### src/rtl/muldiv_sched.sv
// rtl/muldiv_sched.sv - sequencer launching the iterative mul/div units for execute
//
// Purpose: accepts one MUL/DIV/DIVU/REM/REMU request at a time, prepares
// operands (sign/zero extension for 32-bit word ops), launches and holds the
// selected unit until it reports data_ok, short-circuits divide-by-zero and
// signed overflow, aborts a stuck unit by watchdog and returns result + tag
// over a valid/ready handshake. Flush kills any in-flight or pending op.
//
// Optional feature: define MULDIV_REUSE_EN to keep a one-entry cache of the last
// completed divide so a matching DIV/REM/DIVU/REMU completes without a launch.
//
// Ports:
//   clk, reset                  clock, synchronous active-high reset
//   req_valid/req_ready         request handshake (ready only in IDLE without flush)
//   req_op, req_word            op code (0 MUL,1 DIV,2 DIVU,3 REM,4 REMU), 32-bit variant
//   req_a, req_b, req_tag       operands and opaque tag
//   flush                       kill in-flight / pending op
//   resp_valid/resp_ready       response handshake
//   resp_data, resp_tag         result and tag of the op
//   busy, timeout_err           not idle; sticky watchdog abort flag
//   unit_a, unit_b              prepared operands shared by all units
//   mul/div/divu_valid          unit launch/hold (one-hot or zero)
//   mul/div/divu_data_ok        unit done strobes
//   mul_result, div_*, divu_*   unit results
module muldiv_sched #(
    parameter int TAG_W          = 4,
    parameter int TIMEOUT_CYCLES = 128
) (
    input  logic             clk,
    input  logic             reset,
    input  logic             req_valid,
    output logic             req_ready,
    input  logic [2:0]       req_op,
    input  logic             req_word,
    input  logic [63:0]      req_a,
    input  logic [63:0]      req_b,
    input  logic [TAG_W-1:0] req_tag,
    input  logic             flush,
    output logic             resp_valid,
    input  logic             resp_ready,
    output logic [63:0]      resp_data,
    output logic [TAG_W-1:0] resp_tag,
    output logic             busy,
    output logic             timeout_err,
    output logic [63:0]      unit_a,
    output logic [63:0]      unit_b,
    output logic             mul_valid,
    output logic             div_valid,
    output logic             divu_valid,
    input  logic             mul_data_ok,
    input  logic             div_data_ok,
    input  logic             divu_data_ok,
    input  logic [63:0]      mul_result,
    input  logic [63:0]      div_quot,
    input  logic [63:0]      div_rem,
    input  logic [63:0]      divu_quot,
    input  logic [63:0]      divu_rem
);

    localparam logic [2:0] OP_MUL  = 3'd0;
    localparam logic [2:0] OP_DIV  = 3'd1;
    localparam logic [2:0] OP_DIVU = 3'd2;
    localparam logic [2:0] OP_REM  = 3'd3;
    localparam logic [2:0] OP_REMU = 3'd4;
    localparam int CNT_W = $clog2(TIMEOUT_CYCLES + 1);
    localparam logic [63:0] INT_MIN = 64'h8000_0000_0000_0000;

    typedef enum logic [1:0] {S_IDLE, S_RUN, S_DONE, S_DRAIN} state_e;

    state_e            state_q, state_d;
    logic [2:0]        op_q, op_d;
    logic              word_q, word_d;
    logic [63:0]       a_q, a_d, b_q, b_d;
    logic [TAG_W-1:0]  tag_q, tag_d;
    logic [63:0]       res_q, res_d;
    logic [CNT_W-1:0]  cnt_q, cnt_d;
    logic              tmo_q, tmo_d;
    // DRAIN normally returns to IDLE; after a watchdog abort it must still deliver a response.
    logic              drain_done_q, drain_done_d;

    // Request decode and operand preparation
    logic        req_signed, req_is_div, req_is_sdiv, req_is_rem, req_illegal;
    logic [63:0] prep_a, prep_b;
    logic        sc_zero, sc_ovf;

    always_comb begin
        req_signed  = (req_op == OP_MUL) || (req_op == OP_DIV) || (req_op == OP_REM);
        req_is_div  = (req_op >= OP_DIV) && (req_op <= OP_REMU);
        req_is_sdiv = (req_op == OP_DIV) || (req_op == OP_REM);
        req_is_rem  = (req_op == OP_REM) || (req_op == OP_REMU);
        req_illegal = (req_op > OP_REMU);
        if (req_word && req_signed) begin
            prep_a = {{32{req_a[31]}}, req_a[31:0]};
            prep_b = {{32{req_b[31]}}, req_b[31:0]};
        end else if (req_word) begin
            prep_a = {32'd0, req_a[31:0]};
            prep_b = {32'd0, req_b[31:0]};
        end else begin
            prep_a = req_a;
            prep_b = req_b;
        end
        sc_zero = req_is_div && (prep_b == 64'd0);
        // Word ops cannot overflow once extended to 64 bits, so only full-width ops short-circuit.
        sc_ovf  = req_is_sdiv && !req_word && (prep_a == INT_MIN) && (prep_b == '1);
    end

    // Selected unit's done strobe and result
    logic        unit_ok;
    logic [63:0] unit_res;

    always_comb begin
        unit_ok  = 1'b0;
        unit_res = 64'd0;
        case (op_q)
            OP_MUL:  begin unit_ok = mul_data_ok;  unit_res = mul_result; end
            OP_DIV:  begin unit_ok = div_data_ok;  unit_res = div_quot;   end
            OP_REM:  begin unit_ok = div_data_ok;  unit_res = div_rem;    end
            OP_DIVU: begin unit_ok = divu_data_ok; unit_res = divu_quot;  end
            OP_REMU: begin unit_ok = divu_data_ok; unit_res = divu_rem;   end
            default: begin unit_ok = 1'b0;         unit_res = 64'd0;      end
        endcase
    end

    logic        reuse_hit;
    logic [63:0] reuse_data;

`ifdef MULDIV_REUSE_EN
    logic        rc_valid_q, rc_signed_q, rc_word_q;
    logic [63:0] rc_a_q, rc_b_q, rc_quot_q, rc_rem_q;
    logic        rc_fill;

    // Only a genuine unit completion fills the entry; flush wins over a same-cycle data_ok.
    assign rc_fill = (state_q == S_RUN) && !flush && unit_ok && (op_q != OP_MUL);

    always_ff @(posedge clk) begin
        if (reset) begin
            rc_valid_q  <= 1'b0;
            rc_signed_q <= 1'b0;
            rc_word_q   <= 1'b0;
            rc_a_q      <= 64'd0;
            rc_b_q      <= 64'd0;
            rc_quot_q   <= 64'd0;
            rc_rem_q    <= 64'd0;
        end else if (rc_fill) begin
            rc_valid_q  <= 1'b1;
            rc_signed_q <= (op_q == OP_DIV) || (op_q == OP_REM);
            rc_word_q   <= word_q;
            rc_a_q      <= a_q;
            rc_b_q      <= b_q;
            rc_quot_q   <= (op_q == OP_DIV || op_q == OP_REM) ? div_quot : divu_quot;
            rc_rem_q    <= (op_q == OP_DIV || op_q == OP_REM) ? div_rem  : divu_rem;
        end
    end

    assign reuse_hit  = rc_valid_q && req_is_div && (rc_signed_q == req_is_sdiv) &&
                        (rc_word_q == req_word) && (rc_a_q == prep_a) && (rc_b_q == prep_b);
    assign reuse_data = req_is_rem ? rc_rem_q : rc_quot_q;
`else
    assign reuse_hit  = 1'b0;
    assign reuse_data = 64'd0;
`endif

    // Next-state and outputs
    always_comb begin
        state_d      = state_q;
        op_d         = op_q;
        word_d       = word_q;
        a_d          = a_q;
        b_d          = b_q;
        tag_d        = tag_q;
        res_d        = res_q;
        cnt_d        = cnt_q;
        tmo_d        = tmo_q;
        drain_done_d = drain_done_q;
        req_ready    = 1'b0;
        resp_valid   = 1'b0;
        mul_valid    = 1'b0;
        div_valid    = 1'b0;
        divu_valid   = 1'b0;

        if (flush) begin
            state_d      = S_DRAIN;
            drain_done_d = 1'b0;
        end else begin
            case (state_q)
                S_IDLE: begin
                    req_ready = 1'b1;
                    if (req_valid) begin
                        op_d   = req_op;
                        word_d = req_word;
                        a_d    = prep_a;
                        b_d    = prep_b;
                        tag_d  = req_tag;
                        cnt_d  = '0;
                        if (req_illegal) begin
                            res_d   = 64'd0;
                            state_d = S_DONE;
                        end else if (sc_zero) begin
                            res_d   = req_is_rem ? prep_a : '1;
                            state_d = S_DONE;
                        end else if (sc_ovf) begin
                            res_d   = req_is_rem ? 64'd0 : prep_a;
                            state_d = S_DONE;
                        end else if (reuse_hit) begin
                            res_d   = reuse_data;
                            state_d = S_DONE;
                        end else begin
                            state_d = S_RUN;
                        end
                    end
                end
                S_RUN: begin
                    mul_valid  = (op_q == OP_MUL);
                    div_valid  = (op_q == OP_DIV)  || (op_q == OP_REM);
                    divu_valid = (op_q == OP_DIVU) || (op_q == OP_REMU);
                    if (unit_ok) begin
                        res_d   = unit_res;
                        state_d = S_DONE;
                    end else if (cnt_q == CNT_W'(TIMEOUT_CYCLES - 1)) begin
                        tmo_d        = 1'b1;
                        res_d        = 64'd0;
                        drain_done_d = 1'b1;
                        state_d      = S_DRAIN;
                    end else begin
                        cnt_d = cnt_q + CNT_W'(1);
                    end
                end
                S_DONE: begin
                    resp_valid = 1'b1;
                    if (resp_ready) begin
                        state_d = S_IDLE;
                    end
                end
                S_DRAIN: begin
                    drain_done_d = 1'b0;
                    state_d      = drain_done_q ? S_DONE : S_IDLE;
                end
                default: state_d = S_IDLE;
            endcase
        end
    end

    always_ff @(posedge clk) begin
        if (reset) begin
            state_q      <= S_IDLE;
            op_q         <= 3'd0;
            word_q       <= 1'b0;
            a_q          <= 64'd0;
            b_q          <= 64'd0;
            tag_q        <= '0;
            res_q        <= 64'd0;
            cnt_q        <= '0;
            tmo_q        <= 1'b0;
            drain_done_q <= 1'b0;
        end else begin
            state_q      <= state_d;
            op_q         <= op_d;
            word_q       <= word_d;
            a_q          <= a_d;
            b_q          <= b_d;
            tag_q        <= tag_d;
            res_q        <= res_d;
            cnt_q        <= cnt_d;
            tmo_q        <= tmo_d;
            drain_done_q <= drain_done_d;
        end
    end

    assign resp_data   = word_q ? {{32{res_q[31]}}, res_q[31:0]} : res_q;
    assign resp_tag    = tag_q;
    assign busy        = (state_q != S_IDLE);
    assign timeout_err = tmo_q;
    assign unit_a      = a_q;
    assign unit_b      = b_q;

endmodule
### config.mk
export PLATFORM = asap7
export DESIGN_NAME = muldiv_sched
export DESIGN_NICKNAME = d
export VERILOG_FILES = /design/src/rtl/muldiv_sched.sv
export SDC_FILE = /design/constraint.sdc
export NUM_CORES = 1
export LEC_CHECK = 0
export ABC_AREA = 1
export CORE_ASPECT_RATIO = 0.8
export CORE_UTILIZATION = 50
export CORNER = TC
export DETAILED_ROUTE_END_ITERATION = 6
export DONT_BUFFER_PORTS = 1
export PLACE_DENSITY = 0.77
export SLEW_MARGIN = 25
export SYNTH_ARGS = -nofsm -noshare
export SYNTH_HDL_FRONTEND = slang
export SYNTH_SLANG_ARGS = --single-unit
### constraint.sdc
# times in ps, capacitances in fF
create_clock -name clk -period 480 [get_ports clk]
set_input_delay 24 -clock clk [delete_from_list [all_inputs] [get_ports clk]]
set_output_delay 24 -clock clk [all_outputs]
set_load 5 [all_outputs]
==> results of run 1 <==
[registers in the layout, summed over array words and instances (netlist names)]
signal and count:
op_q 3, unit_b 64, res_q 64, state_q 2, unit_a 64, word_q 1
resp_tag 4, drain_done_q 1, timeout_err 1, cnt_q 8
[cell type report]
type	instances	area [um^2]	area share, %
tap	138	4.02	1.52
clock inverter	3	0.802	0.302
timing repair buffer	612	46.7	17.6
inverter	254	11.3	4.27
clock buffer	21	5.53	2.08
sequential	212	61.8	23.3
multi-input combinational	1250	135	51.0
[logic make-up (layout without fill, tap and decap cells)]
family / after synthesis / in the layout / share of synthesized area [%]
compound gates: 763 / 763 / 37.8
simple gates: 486 / 486 / 22.4
buf+inv: 435 / 890 / 12.2
flops: 212 / 212 / 27.6
xor+xnor: 1 / 1 / 0.0715
[per-stage QoR]
step	hold WS [ps]	instances	worst slack (ps)	instance area (um^2)
after floorplan	20.5	1897	103	224
after global placement	22.1	1904	24.6	218
after detailed placement	22.4	1904	18.3	218
after CTS	-33.3	2315	70.9	253
after global routing	0.217	2490	49.2	265
final	1.84	2490	55.5	265
[worst max-delay path by stage]
stage,from,endpoint,slack (ps),depth (start not counted)
finish,op_q[0],res_q[2],56,11
floorplan,op_q[2],res_q[10],103,12
detailed placement,req_op[0],res_q[21],18,16
global placement,req_op[0],res_q[18],25,16
global route,state_q[1],res_q[2],49,11
CTS,op_q[1],res_q[2],71,12
[worst min-delay path: cells and delay by family]
| kind | cells | cell delay, ps |
|---|---|---|
| buffers and inverters | 1 | 16 |
| AO/OA/AOI/OAI | 2 | 46 |
| AND/OR/NAND/NOR | 1 | 13 |
[Yosys cell counts, types with 3 or more instances]
master,n,area [um^2]
AND2x2,24,2.10
NAND2x1,125,10.9
NAND2x2,3,0.437
AO221x1,4,0.583
AOI211x1,16,2.80
OAI21x1,179,20.9
AND3x1,39,3.41
OA211x2,8,0.933
NOR2x1,160,14.0
NAND3x1,24,3.85
AO21x1,121,10.6
NOR2x2,91,13.3
AOI22x1,15,2.19
AOI21x1,69,8.05
BUFx2,165,12.0
INVx1,251,11.0
AOI221x1,3,0.612
OR4x1,10,1.02
AO22x1,83,10.9
AO32x1,20,2.33
NOR3x1,4,0.642
OA21x2,245,25.0
BUFx12f,14,3.67
DFFHQNx1,212,61.8
[per-layer routing]
metal | global-route usage [%] | wire, um
M3 | 29.2 | 3340
M4 | 10.2 | 1480
M5 | 5.93 | 628
M7 | 0 | 0
M6 | 0 | 11
M2 | 33.6 | 2390
[timing repair]
action | CTS | global route
hold buffers | 387 | 173
endpoints found under the hold margin | 207 | 91
endpoints found under the setup margin | 0 | 0
[power by group]
| part | switching [W] | leakage, nW | internal (W) |
|---|---|---|---|
| clock | 0.000207 | 9.11 | 0.000247 |
| sequential | 0.0000173 | 47.2 | 0.000598 |
| combinational | 0.000403 | 192 | 0.000246 |
| total | 0.000628 | 248 | 0.00109 |
==> reports/qor.log, run 1 <==
INFO  hold_path      min_delay_path_depth=4
INFO  critical_path  critPathBufInv=4
INFO  detailed_routing route.detailed.drc=0
INFO  cells_and_area layout-drive-gt1-share=43.2%
INFO  power_and_ir_drop power_density=6470nW/um^2
INFO  flow_run       drv.max_cap_violation_count=0
INFO  status         outcome=completed
INFO  critical_path  crit-reg2reg-launch=op_q[0]
INFO  cts            clock-sinks=212
INFO  detailed_routing drt_first_pass_iters=4
INFO  cts            insertion_delay=84ps
INFO  global_route   grt_start_max_net_pins=138
INFO  logic_synthesis syn_avg_cell_area=0.118um^2
INFO  cts            number_of_cells_upsized_or_downsized_after_cts=0
INFO  cells_and_area final_core_util=60.2%
INFO  die            die_ht=20.9um
INFO  cells_and_area areaGrowthSynthToFinish=18.3%
INFO  critical_path  required=547ps
INFO  power_and_ir_drop power.static_leakage=248nW
INFO  critical_path  timing.reg2reg.worst_path_depth=11
INFO  timing         maxSlewViolCount=0
INFO  hold_path      worst_hold_path.endpoint=unit_a[33]
INFO  timing         rsz0062_at_grt=no
INFO  logic_synthesis netlist-cell-type-count=34
INFO  logic_synthesis synth-main-ff-cell=DFFHQNx1
INFO  power_and_ir_drop max-vdd-ir-drop=3.34mV
INFO  critical_path  timing.critical_path.cells=INVx1, AND3x1, BUFx6f, AO22x1, AO21x1, OAI21x1, BUFx2, OAI21x1, BUFx2, NOR2x2, NOR2x2
INFO  logic_synthesis synth.cell_area=224um^2
INFO  cts            cts_root_buffer=BUFx8
INFO  detailed_routing detail_route.iter0.violations=469
INFO  place          place_congestion=0.643
INFO  cts            cts_post_setup_buffers_inserted=0
INFO  critical_path  critical-path-slowest-cell=AND3x1
INFO  die            num_io_pins=667
INFO  critical_path  timing.critical_path.slowest_cell_delay=94ps
INFO  timing         clock-skew-final=7.62ps
INFO  timing         hold_violations=0
INFO  timing         max_slew_margin=10.4%
INFO  critical_path  critical_path.top_delay_family=buffers and inverters
INFO  logic_synthesis synth-warning-count=1
INFO  cells_and_area layout_common_cells=BUFx2, INVx1, OA21x2, DFFHQNx1, OAI21x1
INFO  cts            cts.clk_slew.worst_paths=17ps
INFO  hold_path      hold_path_startpoint=req_a[33]
INFO  critical_path  timing.critical_path.to_type=flip-flop
INFO  detailed_routing detailroute.via_count=20,600
INFO  critical_path  critPathLaunchType=flip-flop
INFO  critical_path  cp.arrival=492ps
INFO  timing         max_freq=2360MHz
INFO  cells_and_area layout_commonest_cell=BUFx2
INFO  cts            htree_levels=1
INFO  timing         totalNegativeSetupSlack=0ps
INFO  die            floorplan.initialDensity=50.9%
INFO  cts            tritoncts=built
INFO  timing         finalSetupViolCount=0
INFO  critical_path  criticalPathCategory=reg -> reg
INFO  die            rows=69
INFO  cells_and_area design.final.nets=2,808
INFO  critical_path  minimum_setup_slack_among_reg_to_reg_paths=56ps
INFO  global_route   globalRouteOverflowTotal=0
INFO  cts            cts_inserted_buffers=14
INFO  detailed_routing routed_via_density=8.27
INFO  logic_synthesis asyncSetResetFlopFracSynth=0%
INFO  die            fp.dieArea=538um^2
INFO  critical_path  timing.critical_path.fanout_max=32
INFO  detailed_routing route.detailed.wl_per_inst=3.15um
INFO  power_and_ir_drop power.total=0.00172W
INFO  cells_and_area antenna_cells_inserted=0
INFO  place          detailedPlacementHpwl=5470um
INFO  global_route   global_route_wire_length_before_repair=10,700um
INFO  place          port_buffers=0
INFO  die            core_area=441um^2
INFO  hold_path      min-delay-path-class=in -> reg
INFO  cts            clock_tree.buffer_depth=3
INFO  critical_path  critical_r2r_capture=res_q[2]
INFO  logic_synthesis yosys_register_bits=212
INFO  global_route   gr-usage-all-layers=16.0%
INFO  cells_and_area final.fill_count=2,026
INFO  detailed_routing ant_nets=0
INFO  die            chipWidth=25.7um
INFO  global_route   first_global_vias=17,800
INFO  logic_synthesis synth_nets=2,361
INFO  logic_synthesis ys_seq_area_share=27.6%
INFO  logic_synthesis synthesis.instances=1,897
INFO  timing         timing.final.crit_share=88.4%
INFO  detailed_routing routed_wl=7850um
INFO  timing         period_minus_slack=424ps
INFO  timing         worst_pin_slew=287ps
Note: power is estimated with default switching activity, not from simulation.
==> inputs of run 2 (changes only) <==
- ABC_AREA: 1 -> 0
==> run 2 against run 1 <==
  * Clock power decreased by 2%
  * Critical endpoint is now res_q[21]
  * Area after synthesis down 4.5%
  * Sequential share of layout area rose by 3.1 points
  * Non-clock buffer count fell by 271
  * Clock-buffer cell count is 3 lower
  * Largest power group is now registers
  * Global-route usage grew 1.8 points
  * Register-to-register slack worse by 19 ps
  * Worst setup slack got worse by 19 ps
  * Sequential power increased by 1%
  * Critical path depth is 3 lower
  * Wire length up 3.9%
==> reports/qor.log, run 2 <==
INFO  logic_synthesis asyncSetResetFlopFracSynth=0% [unchanged]
INFO  global_route   first_global_vias=17,200 [-3.4%]
INFO  critical_path  critPathLaunchType=flip-flop
INFO  timing         max_freq=2250MHz [-4.3%]
INFO  global_route   global_route_wire_length_before_repair=11,300um [+6.0%]
INFO  cells_and_area layout_common_cells=BUFx2, INVx1, DFFHQNx1, OA211x2, AO21x1
INFO  cts            cts.clk_slew.worst_paths=18ps [+2 ps]
INFO  logic_synthesis synth_nets=2,280 [-3.4%]
INFO  detailed_routing drt_first_pass_iters=5 [+1]
INFO  timing         maxSlewViolCount=0 [unchanged]
INFO  logic_synthesis netlist_top_cells_area=DFFHQNx1, OA211x2, AO21x1
INFO  timing         hold_violations=0 [unchanged]
INFO  timing         finalSetupViolCount=0 [unchanged]
INFO  logic_synthesis synthDominantCellAreaShare=28.8% [+1.3 points]
INFO  die            core_area=424um^2 [-3.7%]
INFO  cells_and_area layout_commonest_cell=BUFx2
INFO  cts            insertion_delay=83ps [about the same]
INFO  logic_synthesis synth_xor_area_share=0.224% [+0.15 points]
INFO  logic_synthesis synthesis.instances=1,816 [-4.3%]
INFO  detailed_routing ant_nets=0 [unchanged]
INFO  timing         clock-skew-final=7.00ps [-0.617 ps]
INFO  cells_and_area antenna_cells_inserted=0 [unchanged]
INFO  cells_and_area final_core_util=55.2% [-5.0 points]
INFO  detailed_routing m3WireLength=3550um [+6.2%]
INFO  critical_path  timing.critical_path.fanout_max=64 [+100%]
INFO  timing         totalNegativeSetupSlack=0ps [unchanged]
INFO  cells_and_area areaGrowthSynthToFinish=9.30%
INFO  logic_synthesis adder_cell_fraction_of_synth_area=0% [unchanged]
INFO  timing         timing.final.crit_share=92.4% [+4.0 points]
INFO  critical_path  criticalPathCategory=reg -> reg
INFO  global_route   gr-usage-all-layers=17.8% [+1.8 points]
INFO  place          port_buffers=0 [unchanged]
INFO  cts            htree_levels=1 [unchanged]
INFO  cells_and_area final.fill_count=2,030 [+0.20%]
INFO  cts            cts_inserted_buffers=14 [unchanged]
INFO  logic_synthesis synth_top_cells_by_count=INVx1, DFFHQNx1, BUFx2
INFO  detailed_routing route.detailed.drc=0 [unchanged]
INFO  cts            tritoncts=built
INFO  global_route   grt_start_max_net_pins=139 [+0.72%]
INFO  hold_path      min-delay-path-class=in -> reg
INFO  logic_synthesis yosys_register_bits=212 [unchanged]
INFO  die            floorplan.initialDensity=50.5% [-0.40 points]
INFO  critical_path  cp.arrival=510ps [+18 ps]
INFO  flow_run       drv.max_cap_violation_count=0 [unchanged]
INFO  critical_path  required=546ps [about the same]
INFO  power_and_ir_drop power.static_leakage=208nW [-16%]
INFO  detailed_routing wl_m4=1600um [+7.7%]
INFO  status         outcome=completed
INFO  detailed_routing detailroute.via_count=20,300 [-1.5%]
INFO  cts            cts_post_setup_buffers_inserted=0 [unchanged]
INFO  critical_path  timing.critical_path.slowest_cell_delay=68ps [-26 ps]
INFO  logic_synthesis synth.cell_area=214um^2 [-4.5%]
INFO  cells_and_area design.final.nets=2,428 [-14%]
INFO  logic_synthesis netlist-cell-type-count=40 [+18%]
INFO  detailed_routing detail_route.iter0.violations=681 [+45%]
INFO  die            fp.dieArea=516um^2 [-4.1%]
INFO  detailed_routing routed_wl=8160um [+3.9%]
INFO  cts            cts_root_buffer=BUFx8
INFO  timing         period_minus_slack=444ps [+19.3 ps]
INFO  timing         final_worst_setup_slack=36.3ps [-19.3 ps]
INFO  critical_path  timing.critical_path.to_type=flip-flop
INFO  detailed_routing routed_via_density=9.62 [+16%]
INFO  logic_synthesis synth_comb_area_leader=compound AO/OA/AOI/OAI gates
INFO  die            num_io_pins=667 [unchanged]
INFO  place          place_congestion=0.646 [+0.53%]
INFO  timing         max_slew_margin=15.3% [+5.0 points]
INFO  power_and_ir_drop power_density=6950nW/um^2 [+7.3%]
INFO  critical_path  critical_path.most_common_cell=OR3x1
INFO  logic_synthesis synth-warning-count=1 [unchanged]
INFO  die            die_ht=20.5um [-2.0%]
INFO  timing         hold-worst-slack=1.91ps [+0.0699 ps]
INFO  place          detailedPlacementHpwl=5930um [+8.4%]
INFO  timing         worst_pin_slew=271ps [-15.9 ps]
INFO  logic_synthesis post-synth-top-area-cell=DFFHQNx1
INFO  logic_synthesis post-synth-top-count-cell=INVx1
INFO  place          detailedPlace.worstSlack=59.8ps [+41.5 ps]
INFO  critical_path  critical-path-slowest-cell=DFFHQNx1
INFO  timing         rsz0062_at_grt=no
INFO  die            chipWidth=25.2um [-2.1%]
INFO  cts            clock_tree.buffer_depth=3 [unchanged]
INFO  logic_synthesis synth-main-ff-cell=DFFHQNx1
INFO  logic_synthesis synth-compound-area-share=37.5% [-0.30 points]
INFO  critical_path  timing.critical_path.cells=OR3x1, OR4x1, NAND2x1, OA21x2, AND5x2, BUFx6f, OR3x1, OA211x2
INFO  detailed_routing wl_m2=2400um [+0.67%]
INFO  logic_synthesis yosys.area_share.simple=19.9% [-2.5 points]
INFO  global_route   globalRouteOverflowTotal=0 [unchanged]
INFO  cts            clock-sinks=212 [unchanged]
INFO  cells_and_area layout-drive-gt1-share=37.8% [-5.3 points]
INFO  detailed_routing route.detailed.wl_per_inst=3.87um [+23%]
INFO  logic_synthesis ys_seq_area_share=28.8% [+1.3 points]
INFO  die            rows=68 [-1.4%]
INFO  power_and_ir_drop max-vdd-ir-drop=2.83mV [-15%]
INFO  logic_synthesis syn_avg_cell_area=0.118um^2 [-0.19%]
## run 2: cell count changes in the layout (fill, tap and decap cells not counted), sizes merged, moves of 27 or more
cell	delta
AND2	+64
OR4	+37
OA31	+44
AO222	+27
BUF	-274
AO32	+59
OA21	-238
OR3	+52
OR2	+36
AO221	+31
OA211	+155
AO21	+36
OAI21	-173
NOR2	-236
## run 2: per-layer routing
layer	global-route usage [%]	part of all wire, %	vias to the layer above
M2	36.8	29	10100
M6	0	0.037	4
M3	33.7	44	2685
M5	6.66	7.4	26
M1	-	-	6833
M7	0	0	-
M4	10.5	20	605
## run 2: stage by stage
stage	total power [W]	instances	area [um^2]
CTS	0.00161	2091	232
global placement	0.00113	1773	205
global route	0.00166	2108	234
finish	0.00163	2108	234
detailed placement	0.00113	1773	205
floorplan	0.00110	1816	214
## run 2: worst max-delay path: cells and delay by family (launching register included)
family | cells | cell delay, ps
DFF | 1 | 68
buffers and inverters | 1 | 37
AOI/OAI and AO/OA | 2 | 55
and+or+nand+nor | 5 | 211
## run 2: final cells by class
class / instances / area [um^2] / share of cell area [%]
inverter: 275 / 12.1 / 5.18
sequential: 212 / 61.9 / 26.4
tap: 136 / 3.97 / 1.69
clock buffer: 18 / 5.13 / 2.19
clock inverter: 6 / 0.846 / 0.361
multi-input combinational: 1120 / 124 / 52.8
timing repair buffer: 341 / 26.7 / 11.4
## run 2: cells by family (layout without fill, tap and decap cells)
kind of cell / Yosys count / count (layout)
flip-flops: 212 / 212
AND/OR/NAND/NOR: 461 / 461
AO/OA/AOI/OAI: 656 / 656
buffers and inverters: 484 / 640
XOR/XNOR: 3 / 3
## run 2: final timing paths
check	cells past startpoint	start	slack, ps	to
worst max-delay path	8	cnt_q[0]	36	res_q[21]
worst min-delay path	4	req_a[22]	2	unit_a[22]
worst max register to register	8	cnt_q[0]	36	res_q[21]
worst min register to register	2	cnt_q[7]	62	cnt_q[7]
## run 2: power by group
group	total, W	internal, W	switching, W
clock network	0.000447	0.000235	0.000211
logic	0.000559	0.000233	0.000325
registers	0.000623	0.000598	0.0000244
## run 2: repair_timing
action,4_1_cts,5_1_grt
setup endpoints to repair,0,0
gates resized for setup,0,0
hold endpoints to repair,175,13
hold buffers,294,15
==> inputs of run 3 (changes only) <==
- CELL_PAD_IN_SITES_DETAIL_PLACEMENT: not set -> 1
- CELL_PAD_IN_SITES_GLOBAL_PLACEMENT: not set -> 1
- CORE_UTILIZATION: 50 -> 48
- PLACE_DENSITY: 0.77 -> 0.92
==> run 3 against run 2 <==
  * Critical path depth is 2 lower
  * Critical path type unchanged
  * First-iteration DRC count is 29% higher
  * Clock skew is 0.099 ps higher
  * Register-to-register slack better by 12 ps
  * Maximum frequency is 2.8% higher
  * Clock power is 15% lower
  * Total power is 4.0% lower
  * Worst setup slack better by 12 ps
  * Hold slack worse by 0.88 ps
  * Non-clock buffer count is 45 lower
  * Clock-buffer cell count stayed put
  * Final cell count is 2.2% lower
==> reports/qor.log, run 3 (synthesized netlist as in run 2, its figures left out) <==
INFO  cts            htree_levels=1 [unchanged]
INFO  hold_path      min-delay-path-class=in -> reg
INFO  detailed_routing route.detailed.drc=0 [unchanged]
INFO  hold_path      min_delay_path_depth=3 [-1]
INFO  place          port_buffers=0 [unchanged]
INFO  detailed_routing drt_first_pass_iters=7 [+2]
INFO  die            chipWidth=25.6um [+1.9%]
INFO  critical_path  required=552ps [+6 ps]
INFO  global_route   global_route_wire_length_before_repair=12,100um [+6.9%]
INFO  cells_and_area layout_common_cells=INVx1, BUFx2, DFFHQNx1, OA211x2, AO21x1
INFO  critical_path  critical_r2r_capture=unit_b[12]
INFO  power_and_ir_drop power.static_leakage=201nW [-3.2%]
INFO  global_route   gr-usage-all-layers=18.8% [+0.97 points]
INFO  global_route   grt_start_max_net_pins=139 [unchanged]
INFO  timing         clock-skew-final=7.10ps [+0.0988 ps]
INFO  cells_and_area regArea=61.9um^2 [about the same]
INFO  cts            clock_tree.buffer_depth=3 [unchanged]
INFO  timing         totalNegativeSetupSlack=0ps [unchanged]
INFO  critical_path  minimum_setup_slack_among_reg_to_reg_paths=48ps [+12 ps]
INFO  power_and_ir_drop internal_power=0.00101W [-5.1%]
INFO  cells_and_area final.fill_count=3,011 [+48%]
INFO  die            floorplan.initialDensity=48.8% [-1.8 points]
INFO  cells_and_area layout_commonest_cell=INVx1
INFO  critical_path  cp.arrival=503ps [-7 ps]
INFO  global_route   globalRouteOverflowTotal=0 [unchanged]
INFO  power_and_ir_drop share_comb_of_total_power=35.7% [+1.4 points]
INFO  timing         rsz0062_at_grt=no
INFO  cts            cts_post_setup_buffers_inserted=0 [unchanged]
INFO  timing         hold-worst-slack=1.03ps [-0.880 ps]
INFO  timing         hold_violations=0 [unchanged]
INFO  place          place_congestion=0.647 [about the same]
INFO  critical_path  criticalPathCategory=reg -> reg
INFO  timing         finalSetupViolCount=0 [unchanged]
INFO  detailed_routing detail_route.iter0.violations=881 [+29%]
INFO  critical_path  critPathLaunchType=flip-flop
INFO  timing         max_freq=2320MHz [+2.8%]
INFO  hold_path      hold_path_startpoint=div_rem[2]
INFO  cells_and_area multiInputGateArea=124um^2 [unchanged]
INFO  critical_path  timing.reg2reg.worst_path_depth=6 [-2]
INFO  timing         maxSlewViolCount=0 [unchanged]
INFO  cts            cts_inserted_buffers=13 [-1]
INFO  global_route   first_global_vias=18,100 [+5.6%]
INFO  cts            cts.clk_slew.worst_paths=26ps [+7 ps]
INFO  die            rows=69 [+1.5%]
INFO  hold_path      worst_hold_path.endpoint=res_q[2]
INFO  cts            cts_root_buffer=BUFx8
INFO  die            num_io_pins=667 [unchanged]
INFO  status         outcome=completed
INFO  die            die_ht=20.9um [+1.9%]
INFO  cells_and_area antenna_cells_inserted=0 [unchanged]
INFO  detailed_routing routed_via_density=9.95 [+3.4%]
INFO  timing         period_minus_slack=432ps [-12.2 ps]
INFO  power_and_ir_drop max-vdd-ir-drop=2.14mV [-24%]
INFO  cells_and_area design.final.nets=2,382 [-1.9%]
INFO  cells_and_area areaGrowthSynthToFinish=7.18%
INFO  die            core_area=440um^2 [+3.6%]
INFO  place          detailedPlacementHpwl=6340um [+6.9%]
INFO  power_and_ir_drop power_density=6800nW/um^2 [-2.1%]
INFO  power_and_ir_drop p_sw=0.000550W [-1.9%]
INFO  detailed_routing detailroute.via_count=20,500 [+1.1%]
INFO  power_and_ir_drop clock_power_share=24.3% [-3.1 points]
INFO  power_and_ir_drop pwr-share-seq=40.0% [+1.7 points]
INFO  power_and_ir_drop netSwitchingFraction=35.2% [+0.76 points]
INFO  cts            clock-sinks=212 [unchanged]
INFO  cts            tritoncts=built
INFO  cells_and_area layout-drive-gt1-share=36.3% [-1.5 points]
INFO  detailed_routing ant_nets=0 [unchanged]
INFO  cts            insertion_delay=81ps [-2 ps]
INFO  critical_path  timing.critical_path.fanout_max=100 [+56%]
INFO  timing         worst_pin_slew=267ps [-3.89 ps]
INFO  flow_run       drv.max_cap_violation_count=0 [unchanged]
INFO  timing         timing.final.crit_share=89.9% [-2.5 points]
INFO  critical_path  crit-reg2reg-launch=state_q[1]
INFO  die            fp.dieArea=536um^2 [+3.8%]
INFO  timing         max_slew_margin=16.5% [+1.2 points]
INFO  critical_path  timing.critical_path.to_type=flip-flop
INFO  detailed_routing routed_wl=9020um [+11%]
INFO  detailed_routing route.detailed.wl_per_inst=4.37um [+13%]
==> run 3: cell count changes in the layout (fill, tap and decap cells not counted) <==
cell / before / now
BUFx2: 309 / 265
BUFx6f: 10 / 5
BUFx3: 19 / 23
BUFx10: 2 / 4
BUFx24: 3 / 1
INVx5: 3 / 1
CKINVDCx10: 1 / 0
DFFHQNx1: 209 / 208
DFFHQNx2: 3 / 4
==> run 3: stage by stage <==
| stage | cells | total power (W) | setup WS (ps) | instance area [um^2] | utilization [%] |
|---|---|---|---|---|---|
| 2_1_floorplan | 1816 | 0.00110 | 114 | 214 | - |
| 3_3_place_gp | 1776 | 0.00113 | 63.6 | 205 | 46.6 |
| 3_5_place_dp | 1776 | 0.00114 | 54.5 | 205 | 46.6 |
| 4_1_cts | 2045 | 0.00154 | 57.4 | 228 | 51.8 |
| 5_1_grt | 2062 | 0.00159 | 47.1 | 230 | 52.3 |
| 6_report | 2062 | 0.00156 | 48.5 | 230 | 52.3 |
==> run 3: layout make-up <==
class | instances | area share, %
clock buffers | 18 | 1.86
clock inverters | 3 | 0.127
inverters | 275 | 5.29
multi-input cells | 1120 | 53.8
flip-flops and latches | 212 | 26.9
well taps | 138 | 1.75
repair buffers | 296 | 10.2
==> run 3: how the worst max path moves through the flow <==
stage / from / to
finish: state_q[1] / unit_b[12]
global route: cnt_q[0] / res_q[39]
CTS: cnt_q[0] / res_q[56]
detailed placement: cnt_q[0] / res_q[56]
global placement: cnt_q[0] / res_q[59]
floorplan: cnt_q[0] / res_q[55]
==> run 3: layer usage <==
metal	track usage, %	vias to the layer above	wire (um)
M7	0	-	0
M6	0.129	0	6
M5	7.47	6	721
M4	10.9	594	1700
M3	36.1	2454	3960
M2	37.9	10700	2640
M1	-	6739	-
==> run 3: worst max-delay path, cell delays in order, from the launching register on <==
cell and delay, ps:
DFFHQNx1 83, NAND2x1 45, OR3x1 52, BUFx10 39, OR2x2 61, BUFx2 22
OA211x2 35
==> run 3: power by group through the flow <==
stage / registers, W / clock network, W / logic (W)
floorplan: 0.000635 / 0 / 0.000464
global placement: 0.000641 / 0 / 0.000489
detailed placement: 0.000642 / 0 / 0.000496
CTS: 0.000625 / 0.000377 / 0.000538
global route: 0.000625 / 0.000392 / 0.000569
finish: 0.000625 / 0.000380 / 0.000558
==> run 3: repair_timing <==
action / CTS / global route
hold endpoints to repair: 161 / 14
hold buffers: 248 / 14
gates resized for setup: 0 / 0
